`config.mk`:
```
export PLATFORM = ihp-sg13g2
export DESIGN_NAME = fnd_scan_ctrl
export DESIGN_NICKNAME = d
export VERILOG_FILES = /design/src/rtl/fnd_pkg.sv /design/src/rtl/fnd_scan_prescaler.sv /design/src/rtl/fnd_scan_ctrl.sv
export SDC_FILE = /design/constraint.sdc
export NUM_CORES = 1
export LEC_CHECK = 0
export BUFFER_PORTS_ARGS = -buffer_cell sg13g2_buf_2
export CAP_MARGIN = 25
export CORE_MARGIN = 30
export CORE_UTILIZATION = 46
export CTS_BUF_LIST = sg13g2_buf_4 sg13g2_buf_8 sg13g2_buf_16
export DETAILED_ROUTE_END_ITERATION = 8
export GPL_TIMING_DRIVEN = 0
export PLACE_DENSITY = 0.66
export SYNTH_ARGS = -nofsm -noshare
export SYNTH_HDL_FRONTEND = slang
export SYNTH_HIERARCHICAL = 1
export SYNTH_SLANG_ARGS = --single-unit
```
`constraint.sdc`:
```
create_clock -name clk -period 1.95 [get_ports clk]
set_clock_uncertainty 0.1 [all_clocks]
set_input_delay 0 -clock clk [delete_from_list [all_inputs] [get_ports clk]]
set_output_delay 0 -clock clk [all_outputs]
set_load 0.01 [all_outputs]
```
`src/rtl/fnd_pkg.sv`:
```
// rtl/fnd_pkg.sv - shared constants and types for the FND scan path
package fnd_pkg;

  localparam int NUM_DIGITS  = 4;
  localparam int BCD_W       = 4;
  localparam int DIGIT_IDX_W = 2;

  // 1 kHz per digit at 100 MHz, 1% of each slot kept dark
  localparam int DEF_SCAN_DIV = 100000;
  localparam int DEF_GUARD    = 1000;

  // packed 4-digit BCD word, index 0 = rightmost digit
  typedef logic [NUM_DIGITS-1:0][BCD_W-1:0] bcd4_t;

endpackage

```
`src/rtl/fnd_scan_prescaler.sv`:
```
// rtl/fnd_scan_prescaler.sv - slot prescaler, counts 0..DIV-1 and wraps
//   clk   : system clock
//   reset : synchronous, active-high
//   cnt   : position within the current slot
//   tick  : high in the last cycle of a slot (cnt == DIV-1)
module fnd_scan_prescaler #(
  parameter int DIV = 8
) (
  input  logic                   clk,
  input  logic                   reset,
  output logic [$clog2(DIV)-1:0] cnt,
  output logic                   tick
);

  localparam int CW = $clog2(DIV);
  localparam logic [CW-1:0] LAST = CW'(DIV - 1);

  assign tick = (cnt == LAST);

  always_ff @(posedge clk) begin
    if (reset) begin
      cnt <= '0;
    end else if (tick) begin
      cnt <= '0;
    end else begin
      cnt <= cnt + 1'b1;
    end
  end

endmodule

```
`src/rtl/fnd_scan_ctrl.sv`:
```
// rtl/fnd_scan_ctrl.sv - 4-digit FND scan controller with frame-aligned double buffer
//   clk, reset   : system clock, synchronous active-high reset
//   bcd_in/dp_in : value and decimal points to display, captured on load
//   load         : single-cycle capture request
//   digit_sel    : digit index to the anode decoder (0 = rightmost)
//   digit_bcd/dp : nibble and dot of the selected digit
//   digit_blank  : segments must be dark (guard interval or leading zero)
//   frame_tick   : pulse in the last cycle of the digit-3 slot
module fnd_scan_ctrl
  import fnd_pkg::*;
#(
  parameter int SCAN_DIV = DEF_SCAN_DIV,
  parameter int GUARD    = DEF_GUARD,
  parameter int LZ_BLANK = 1
) (
  input  logic                          clk,
  input  logic                          reset,
  input  logic [NUM_DIGITS*BCD_W-1:0]   bcd_in,
  input  logic [NUM_DIGITS-1:0]         dp_in,
  input  logic                          load,
  output logic [DIGIT_IDX_W-1:0]        digit_sel,
  output logic [BCD_W-1:0]              digit_bcd,
  output logic                          digit_dp,
  output logic                          digit_blank,
  output logic                          frame_tick
);

  localparam int CW = $clog2(SCAN_DIV);

  logic [CW-1:0] cnt;
  logic          slot_end;
  logic          frame_end;

  bcd4_t                 pending_bcd;
  logic [NUM_DIGITS-1:0] pending_dp;
  logic                  pending_valid;
  bcd4_t                 shadow_bcd;
  logic [NUM_DIGITS-1:0] shadow_dp;

  logic [NUM_DIGITS-1:0] lz;
  logic                  guard_active;

  fnd_scan_prescaler #(
    .DIV (SCAN_DIV)
  ) u_prescaler (
    .clk   (clk),
    .reset (reset),
    .cnt   (cnt),
    .tick  (slot_end)
  );

  assign frame_end  = slot_end && (digit_sel == DIGIT_IDX_W'(NUM_DIGITS - 1));
  assign frame_tick = frame_end;

  always_ff @(posedge clk) begin
    if (reset) begin
      digit_sel <= '0;
    end else if (slot_end) begin
      digit_sel <= digit_sel + 1'b1;
    end
  end

  // Shadow only changes on the frame boundary so a frame never mixes two
  // values; a load landing exactly on the boundary goes straight through.
  always_ff @(posedge clk) begin
    if (reset) begin
      pending_bcd   <= '0;
      pending_dp    <= '0;
      pending_valid <= 1'b0;
      shadow_bcd    <= '0;
      shadow_dp     <= '0;
    end else if (frame_end) begin
      pending_valid <= 1'b0;
      if (load) begin
        shadow_bcd <= bcd_in;
        shadow_dp  <= dp_in;
      end else if (pending_valid) begin
        shadow_bcd <= pending_bcd;
        shadow_dp  <= pending_dp;
      end
    end else if (load) begin
      pending_bcd   <= bcd_in;
      pending_dp    <= dp_in;
      pending_valid <= 1'b1;
    end
  end

  // Digit n is a leading zero when it and every digit left of it are zero.
  always_comb begin
    lz = '0;
    if (LZ_BLANK != 0) begin
      lz[3] = (shadow_bcd[3] == '0);
      lz[2] = lz[3] && (shadow_bcd[2] == '0);
      lz[1] = lz[2] && (shadow_bcd[1] == '0);
    end
  end

  generate
    if (GUARD > 0) begin : g_guard
      assign guard_active = (int'(cnt) < GUARD);
    end else begin : g_no_guard
      assign guard_active = 1'b0;
    end
  endgenerate

  assign digit_bcd   = shadow_bcd[digit_sel];
  assign digit_dp    = shadow_dp[digit_sel] && !lz[digit_sel];
  assign digit_blank = guard_active || lz[digit_sel];

endmodule

```
==> impl_metrics.json, run 1 <==
{
  "status": "complete, but fails checks",
  "violations": "max-fanout violations",
  "rsz0062_at_grt": "false",
  "switching_power_uw": 536,
  "report.final.slew_viol_count": 0,
  "gr-usage-all-layers_pct": 5.14,
  "seqPwrFrac_pct": 47.6,
  "finalWeightedCongestion": 0.490,
  "synthSimpleGateAreaFrac_pct": 26.7,
  "metal3_length_um": 4180,
  "cell_internal_pwr_mw": 3.05,
  "tightestPinTransition_ns": 0.327,
  "synthesis.area_um2": 5950,
  "tritoncts": "done",
  "placed_cell_area_um2": 6790,
  "stdcell_area_um2": 8170,
  "routed_wirelength_um": 11000,
  "worstSetupEndpointType": "register",
  "ys_types": 32,
  "syn2layout_area_growth_pct": 37.3,
  "synth_top_cells_by_area": "dfrbpq_1 49%, mux2_1 6.1%, nor3_2 5.5%",
  "via_per_inst": 5.43,
  "preCtsSetupSlack_ns": 0.108,
  "power.density_nw_per_um2": 438,
  "final-setup-viol-count": 0,
  "nFillCells": 641,
  "dieArea_um2": 30200,
  "peakVddDrop_mv": 7.48,
  "clk_latency_ns": 0.45,
  "fp-row-count": 30,
  "p_leak_nw": 354,
  "synth_common_cells": "60 x dfrbpq_1, 44 x nand2_1, 37 x nor2_1",
  "multi_input_area_um2": 2640,
  "synthMuxAreaShare_pct": 9.30,
  "core_area_um2": 12800,
  "ys.warnings.count": 4,
  "clkPwrFrac_pct": 47.6,
  "diodes": 0,
  "first_pass_iters": 4,
  "fin_crit_sh_pct": 90.5,
  "antenna_found_initial": 0,
  "grt_pass1_vias": 2738,
  "required_ns": 2.18,
  "rr_startpoint": "u_prescaler/cnt[1]",
  "grt_max_degree": 17,
  "die_h_um": 174,
  "slew_headroom_pct": 87.0,
  "initial_core_util_pct": 46.3,
  "cts_made_buffers": 17,
  "worstHoldPathType": "input port to register",
  "cts-root-buf": "buf_4",
  "metal2_length_um": 6510,
  "final_util_pct": 63.6,
  "grt_first_pass_wirelength_um": 17500,
  "combPwrFrac_pct": 4.8,
  "final-seq-area_um2": 2940,
  "switching_share_pct": 15.0,
  "ant_nets": 0,
  "io_pins": 32,
  "tns_ns": 0,
  "max_freq_mhz": 567,
  "synth-seq-cells": 60,
  "syn_inst": 318,
  "drv_fanout": 1,
  "hold_violations": 0,
  "min-delay-start": "bcd_in[15]",
  "start_kind": "register",
  "synth_top_area_share_pct": 49.4,
  "dpl.hpwl_um": 8090,
  "setup_slack_ns": 0.185,
  "post_drt_wl_per_cell_um": 22.7,
  "synth_top_area_cell": "dfrbpq_1",
  "avgSynthCellArea_um2": 18.7,
  "htreeDepth": 4,
  "fin_crit_ns": 1.76,
  "ctsLongestPathBuffers": 2,
  "path_class": "register to register",
  "cts.sinks": 60,
  "ctsResizeCount": 0,
  "synth-xor-area-share_pct": 3.90,
  "yosysMostFrequentCell": "dfrbpq_1",
  "crit_path_start": "u_prescaler/cnt[1]",
  "drc": 0,
  "taps": 0,
  "drive_gt1_share_pct": 22.1,
  "arrival_ns": 1.99,
  "synth_comb_area_leader": "simple AND/OR/NAND/NOR gates",
  "vias": 2635,
  "die_w_um": 174,
  "route.metal4.wl_um": 314,
  "finalNetCount": 506,
  "synthFlopType": "dfrbpq_1",
  "cap_violations": 0,
  "seq_area_frac_synth_pct": 49.4,
  "crit_path_max_fanout": 8,
  "gr-total-overflow": 0,
  "first_iter_violations": 157,
  "synth_compound_area_share_pct": 4.42,
  "io_buffers": 31,
  "path_clk_slew_ns": 0.03
}
==> cell type report <==
type	instances	area share, %
inverter	2	0.155
timing repair buffer	88	12.7
sequential	60	36.0
multi-input combinational	233	32.3
buffer	21	4.24
tie	60	5.33
clock inverter	4	0.266
clock buffer	17	9.06
==> worst max-delay path, stage by stage, from the launching register on <==
cell and delay [ns]:
dfrbpq_1 0.21, and4_1 0.21, nand3_1 0.15, nor2_1 0.18, nand3_1 0.12, buf_4 0.12
inv_2 0.05, nand2b_2 0.07, buf_8 0.09, buf_1 0.18, nor2_2 0.11, nor3_2 0.04
==> cells by family after synthesis <==
kind of cell	Yosys count
AO/OA/AOI/OAI	29
XOR/XNOR	16
buffers and inverters	23
flip-flops	60
multiplexers	25
other	2
AND/OR/NAND/NOR	163
==> per-stage QoR <==
| stage | std cells | hold WS, ns | power (mW) |
|---|---|---|---|
| 2_1_floorplan | 376 | -0.0441 | 1.80 |
| 5_1_grt | 485 | 0.0148 | 3.69 |
| 6_report | 485 | 0.00885 | 3.58 |
| 4_1_cts | 483 | 0.000786 | 3.60 |
| 3_5_place_dp | 426 | 0.0519 | 1.84 |
| 3_3_place_gp | 407 | 0.0486 | 1.84 |
==> state kept, by name, indices dropped and copies added, names as in the netlist <==
| signal | count |
|---|---|
| shadow_dp | 4 |
| digit_sel | 2 |
| pending_dp | 4 |
| pending_valid | 1 |
| u_prescaler/cnt | 17 |
| pending_bcd | 16 |
| shadow_bcd | 16 |
==> metal layers <==
layer   track usage (%)  vias up  part of all wire (%)
Metal1                -     1413                     -
Metal2             14.1     1156                    59
Metal3             7.14       64                    38
Metal4            0.117        2                   2.9
Metal5                0        -                0.0091
==> layout by cell type (no fill, tap or decap), drive strengths merged <==
cell type	n
buf	89
nand2b	3
nand2	45
dfrbpq	60
dlygate4sd3	37
nand3	7
mux2	20
xnor2	4
tiehi	60
o21ai	5
or3	2
a21oi	24
xor2	12
and2	4
nor3	22
or4	3
mux4	5
nor4	4
inv	6
and4	3
nor2b	2
and3	1
nor2	59
nand4	8
==> power groups by stage <==
stage	logic (mW)	registers, mW	clock network, mW
after detailed placement	0.122	1.72	0
after global placement	0.116	1.72	0
after floorplan	0.0823	1.72	0
after global routing	0.189	1.71	1.79
after CTS	0.167	1.70	1.73
final	0.172	1.70	1.71
==> final timing paths <==
kind,slack [ns],cells after the start,end
worst max-delay path,0.19,11,shadow_dp[3]
worst min-delay path,0.009,4,pending_bcd[15]
worst min register to register,0.20,2,pending_bcd[9]
worst max register to register,0.19,11,shadow_dp[3]
==> repair_timing <==
item,in CTS,in global routing
hold endpoints to repair,52,1
setup buffers,0,1
endpoints found under the setup margin,0,33
hold buffers,36,1
(Power assumes the default switching activity.)
==> run 2, diff against run 1 <==
--- a/config.mk
+++ b/config.mk
@@ -5,6 +5,7 @@
 export SDC_FILE = /design/constraint.sdc
 export NUM_CORES = 1
 export LEC_CHECK = 0
+export ABC_CLOCK_PERIOD_IN_PS = 1950
 export BUFFER_PORTS_ARGS = -buffer_cell sg13g2_buf_2
 export CAP_MARGIN = 25
 export CORE_MARGIN = 30
@@ -13,6 +14,7 @@
 export DETAILED_ROUTE_END_ITERATION = 8
 export GPL_TIMING_DRIVEN = 0
 export PLACE_DENSITY = 0.66
+export REMOVE_ABC_BUFFERS = 1
 export SYNTH_ARGS = -nofsm -noshare
 export SYNTH_HDL_FRONTEND = slang
 export SYNTH_HIERARCHICAL = 1
==> run 2 against run 1 <==
Against the previous run: the run still ends with max-fanout violations unresolved; combinational power shrank 4%; flip-flop and latch count unchanged; setup slack got worse by 0.045 ns; maximum frequency fell by 2.5%; sequential power about the same; critical path type unchanged; largest cell class unchanged; largest power group unchanged.
==> impl_metrics.json, run 2 (synthesis gave the netlist of run 1 again) <==
{
  "required_ns": 2.18,
  "r2r-end": "shadow_bcd[2]",
  "p_leak_nw": 369,
  "metal2_length_um": 6430,
  "crit_path_start": "u_prescaler/cnt[1]",
  "dp_cells": 418,
  "power.density_nw_per_um2": 452,
  "metal3_length_um": 4280,
  "status": "complete, but fails checks",
  "initial_core_util_pct": 46.3,
  "worstSetupEndpointType": "register",
  "stdcell_area_um2": 7960,
  "antenna_found_initial": 0,
  "preCtsSetupSlack_ns": -0.151,
  "max_freq_mhz": 553,
  "cts-root-buf": "buf_4",
  "dpl.hpwl_um": 8030,
  "core_area_um2": 12800,
  "layout_common_cells": "60 x dfrbpq_1, 60 x tiehi, 44 x nand2_1",
  "hold-path-endpoint": "pending_bcd[15]",
  "first_iter_violations": 215,
  "io_buffers": 31,
  "die_w_um": 174,
  "finalNetCount": 498,
  "post_drt_wl_per_cell_um": 23.2,
  "violations": "max-fanout violations",
  "ant_nets": 0,
  "report.final.slew_viol_count": 0,
  "placed_cell_area_um2": 6540,
  "arrival_ns": 2.04,
  "die_h_um": 174,
  "path_class": "register to register",
  "hold_depth": 4,
  "r2r_slack_ns": 0.14,
  "first_pass_iters": 4,
  "start_kind": "register",
  "hold-worst-slack_ns": 0.0194,
  "drive_gt1_share_pct": 22.0,
  "drv_fanout": 1,
  "drc": 0,
  "fp-row-count": 30,
  "route.metal4.wl_um": 363,
  "clk_latency_ns": 0.46,
  "slew_headroom_pct": 86.9,
  "cap_violations": 0,
  "tritoncts": "done",
  "rr_startpoint": "u_prescaler/cnt[1]",
  "worstHoldPathType": "input port to register",
  "final-setup-viol-count": 0,
  "largest_reg_flops": 17,
  "setup_slack_ns": 0.140,
  "finalNonFillerCells": 477,
  "worstRegToRegCells": 12,
  "dieArea_um2": 30200,
  "via_per_inst": 5.46,
  "rsz0062_at_grt": "false",
  "cts.sinks": 60,
  "vias": 2604,
  "grt_max_degree": 17,
  "htreeDepth": 4,
  "gr-total-overflow": 0,
  "cts_made_buffers": 17,
  "tightestPinTransition_ns": 0.328,
  "crit_path_max_fanout": 8,
  "io_pins": 32,
  "top_register": "u_prescaler/cnt",
  "fin_total_pwr_mw": 3.59,
  "syn2layout_area_growth_pct": 33.7,
  "hold_violations": 0,
  "grt_pass1_vias": 2714,
  "diodes": 0,
  "min-delay-start": "bcd_in[15]",
  "path_clk_slew_ns": 0.03,
  "fin_crit_sh_pct": 92.8,
  "fin_crit_ns": 1.81,
  "gr-usage-all-layers_pct": 5.12,
  "finalWeightedCongestion": 0.478,
  "peakVddDrop_mv": 4.75,
  "routed_wirelength_um": 11100,
  "reg_top3": "u_prescaler/cnt (17), pending_bcd (16), shadow_bcd (16)",
  "grt_first_pass_wirelength_um": 17700,
  "taps": 0,
  "nFillCells": 625,
  "ctsLongestPathBuffers": 2
}
[run 2: worst max-delay path: stages, from the launching register on]
cell      delay [ns]
dfrbpq_1        0.22
and4_1          0.19
buf_2           0.13
nand3_1         0.14
nor2_2          0.12
nand3_1         0.10
buf_4           0.12
inv_2           0.04
nand2b_2        0.07
buf_2           0.16
buf_2           0.16
nor2_2          0.08
nor3_2          0.04
[run 2: metrics by stage]
stage	utilization [%]	TNS (ns)
finish	61.9	0
global route	61.9	0
CTS	61.8	0
detailed placement	50.9	-3.44
global placement	49.1	-1.59
floorplan	-	0
[run 2: final cells by class]
type | count | area, um2 | area share (%)
Timing Repair Buffer | 101 | 1160 | 14.6
Multi-Input combinational cell | 233 | 2640 | 33.2
Inverter | 2 | 12.7 | 0.160
Clock buffer | 17 | 740 | 9.30
Tie cell | 60 | 435 | 5.47
Clock inverter | 4 | 21.8 | 0.274
Sequential cell | 60 | 2940 | 36.9
[run 2: metal layers]
| layer | vias up | global-route usage, % | share of wire [%] |
|---|---|---|---|
| Metal3 | 66 | 7.42 | 39 |
| Metal4 | 0 | 0.0291 | 3.3 |
| Metal2 | 1146 | 13.8 | 58 |
| Metal1 | 1392 | - | - |
| Metal5 | - | 0 | 0 |
[run 2: power breakdown]
part	internal (mW)	total (mW)	switching, mW
clock network	1.26	1.72	0.467
registers	1.69	1.70	0.00979
logic	0.0897	0.165	0.0754
[run 2: what timing repair did]
| action | in CTS | in global routing |
|---|---|---|
| hold buffers | 38 | 0 |
| endpoints found under the hold margin | 46 | 0 |
| endpoints found under the setup margin | 32 | 31 |
| pin swaps | 0 | 0 |
| resized for setup | 6 | 6 |
| setup buffers | 1 | 0 |
[run 2: how the worst max path moves through the flow]
stage                           end  slack, ns  depth (start not counted)
floorplan             shadow_bcd[0]       0.23                          8
global placement      shadow_bcd[2]       -0.1                          8
detailed placement  pending_bcd[14]      -0.15                         10
CTS                   shadow_bcd[4]       0.02                         11
global route          shadow_bcd[2]      0.002                         12
finish                shadow_bcd[2]       0.14                         12
==> run 3, diff against run 2 <==
--- a/config.mk
+++ b/config.mk
@@ -8,11 +8,11 @@
 export ABC_CLOCK_PERIOD_IN_PS = 1950
 export BUFFER_PORTS_ARGS = -buffer_cell sg13g2_buf_2
 export CAP_MARGIN = 25
+export CORE_ASPECT_RATIO = 2
 export CORE_MARGIN = 30
 export CORE_UTILIZATION = 46
 export CTS_BUF_LIST = sg13g2_buf_4 sg13g2_buf_8 sg13g2_buf_16
 export DETAILED_ROUTE_END_ITERATION = 8
-export GPL_TIMING_DRIVEN = 0
 export PLACE_DENSITY = 0.66
 export REMOVE_ABC_BUFFERS = 1
 export SYNTH_ARGS = -nofsm -noshare
==> run 3 against run 2 <==
Against the previous run: maximum frequency fell by 0.50%; the run still ends with max-fanout violations unresolved; flip-flop and latch count unchanged; hold slack gained 0.14 ns; largest power group is now registers; clock power down 2%; non-clock buffer count is 18 lower; total power fell by 1.8%; critical endpoint is now pending_bcd[1]; register-to-register slack barely moved; sequential power hardly changed; core utilization decreased by 1.5 points.
==> impl_metrics.json, run 3 (synthesis gave the netlist of run 1 again) <==
{
  "status": "complete, but fails checks",
  "violations": "max-fanout violations",
  "cp_common_cell": "nand3_1",
  "path_clk_slew_ns": 0.03,
  "start_kind": "register",
  "grt_pass1_vias": 2607,
  "via_per_inst": 5.44,
  "combPwrFrac_pct": 4.2,
  "peakVddDrop_mv": 5.20,
  "post_drt_wl_per_cell_um": 23.5,
  "fin_crit_sh_pct": 93.3,
  "dieArea_um2": 31000,
  "seqPwrFrac_pct": 48.4,
  "cts_made_buffers": 17,
  "grt_max_degree": 17,
  "htreeDepth": 4,
  "power.density_nw_per_um2": 459,
  "io_buffers": 31,
  "nFillCells": 657,
  "ctsLongestPathBuffers": 2,
  "slowest_delay_ns": 0.37,
  "finalNetCount": 480,
  "worstHoldPathType": "input port to register",
  "tritoncts": "done",
  "io_pins": 32,
  "placed_cell_area_um2": 6490,
  "initial_core_util_pct": 46.8,
  "vias": 2498,
  "routed_wirelength_um": 10800,
  "cell_internal_pwr_mw": 3.00,
  "fin_crit_ns": 1.82,
  "drc": 0,
  "finalWeightedCongestion": 0.516,
  "drive_gt1_share_pct": 21.6,
  "switching_share_pct": 14.9,
  "stdcell_area_um2": 7690,
  "largest_reg_flops": 17,
  "path_class": "register to register",
  "p_leak_nw": 367,
  "final_util_pct": 60.5,
  "tns_ns": 0,
  "grt_first_pass_wirelength_um": 17100,
  "layout_common_cells": "60 x dfrbpq_1, 60 x tiehi, 44 x nand2_1",
  "switching_power_uw": 526,
  "fp-row-count": 42,
  "gr-usage-all-layers_pct": 5.10,
  "setup_slack_ns": 0.131,
  "drv_fanout": 1,
  "crit_path_max_fanout": 6,
  "worstSetupEndpointType": "register",
  "report.final.slew_viol_count": 0,
  "slew_headroom_pct": 90.3,
  "cap_violations": 0,
  "clk_latency_ns": 0.29,
  "clkPwrFrac_pct": 47.5,
  "slowest_stage": "dlygate4sd3_1",
  "cts-root-buf": "buf_8",
  "top_register": "u_prescaler/cnt",
  "dpl.hpwl_um": 8220,
  "reg_top3": "u_prescaler/cnt (17), pending_bcd (16), shadow_bcd (16)",
  "first_iter_violations": 111,
  "hold_violations": 0,
  "max_freq_mhz": 550,
  "taps": 0,
  "antenna_found_initial": 0,
  "core_area_um2": 12700,
  "tightestPinTransition_ns": 0.243,
  "die_h_um": 221,
  "rsz0062_at_grt": "false",
  "preCtsSetupSlack_ns": 0.152,
  "final-setup-viol-count": 0,
  "diodes": 0,
  "arrival_ns": 1.88,
  "required_ns": 2.01,
  "first_pass_iters": 4,
  "cp_top_family": "simple AND/OR/NAND/NOR gates",
  "critPathBufInv": 1,
  "gr-total-overflow": 0,
  "syn2layout_area_growth_pct": 29.3,
  "die_w_um": 140,
  "cp_cell_sequence": "and4_1, nand3_1, nor2_2, nand3_1, and2_2, nand2_1, dlygate4sd3_1, a21oi_1",
  "ant_nets": 0,
  "cts.sinks": 60
}
[run 3: changes by cell type in the layout (fill, tap and decap cells not counted)]
cell / previous run / this run
buf_8: 0 / 1
dlygate4sd3_1: 38 / 25
and2_1: 4 / 3
and2_2: 0 / 1
buf_4: 3 / 0
buf_1: 21 / 23
buf_2: 40 / 35
[run 3: what timing repair did]
action | CTS | global route
endpoints found under the setup margin | 0 | 11
gates resized for setup | 0 | 4
hold buffers | 25 | 0
hold endpoints to repair | 45 | 0
setup buffers | 0 | 2
[run 3: path summary, 6_finish.rpt]
check / slack (ns) / end / cells after the start / from
setup / recovery: 0.13 / pending_bcd[1] / 8 / u_prescaler/cnt[1]
hold / removal: 0.16 / pending_dp[0] / 4 / dp_in[0]
setup reg to reg: 0.13 / pending_bcd[1] / 8 / u_prescaler/cnt[1]
hold reg to reg: 0.20 / pending_bcd[9] / 2 / pending_bcd[9]
[run 3: per-stage QoR]
step	total power, mW	cells	hold slack [ns]
2_1_floorplan	1.78	355	-0.0473
3_3_place_gp	1.83	411	0.0801
3_5_place_dp	1.84	411	0.0835
4_1_cts	3.56	457	0.147
5_1_grt	3.63	459	0.158
6_report	3.53	459	0.163
[run 3: layer usage]
metal / global-route usage, % / vias up / share of wire [%] / wire [um]
Metal1: - / 1360 / - / -
Metal2: 14.4 / 1102 / 60 / 6500
Metal3: 6.89 / 36 / 37 / 4030
Metal4: 0 / 0 / 2.5 / 274
Metal5: 0 / - / 0 / 0
[run 3: power groups by stage]
stage	Combinational, mW	Clock (mW)	Sequential (mW)
6_report	0.147	1.68	1.71
2_1_floorplan	0.0626	0	1.72
3_3_place_gp	0.112	0	1.72
3_5_place_dp	0.114	0	1.72
4_1_cts	0.145	1.71	1.71
5_1_grt	0.164	1.76	1.71
[run 3: layout make-up]
class	instances	area (um2)	area share, %
flip-flops and latches	60	2940	38.2
multi-input cells	233	2640	34.4
repair buffers	83	893	11.6
clock inverters	4	21.8	0.283
clock buffers	17	749	9.74
tie cells	60	435	5.66
inverters	2	12.7	0.165
[run 3: worst register-to-register path, stage by stage (launching register included)]
cell and delay [ns]:
dfrbpq_1 0.21, and4_1 0.25, nand3_1 0.15, nor2_2 0.12, nand3_1 0.19, and2_2 0.19, nand2_1 0.05, dlygate4sd3_1 0.37
a21oi_1 0.06
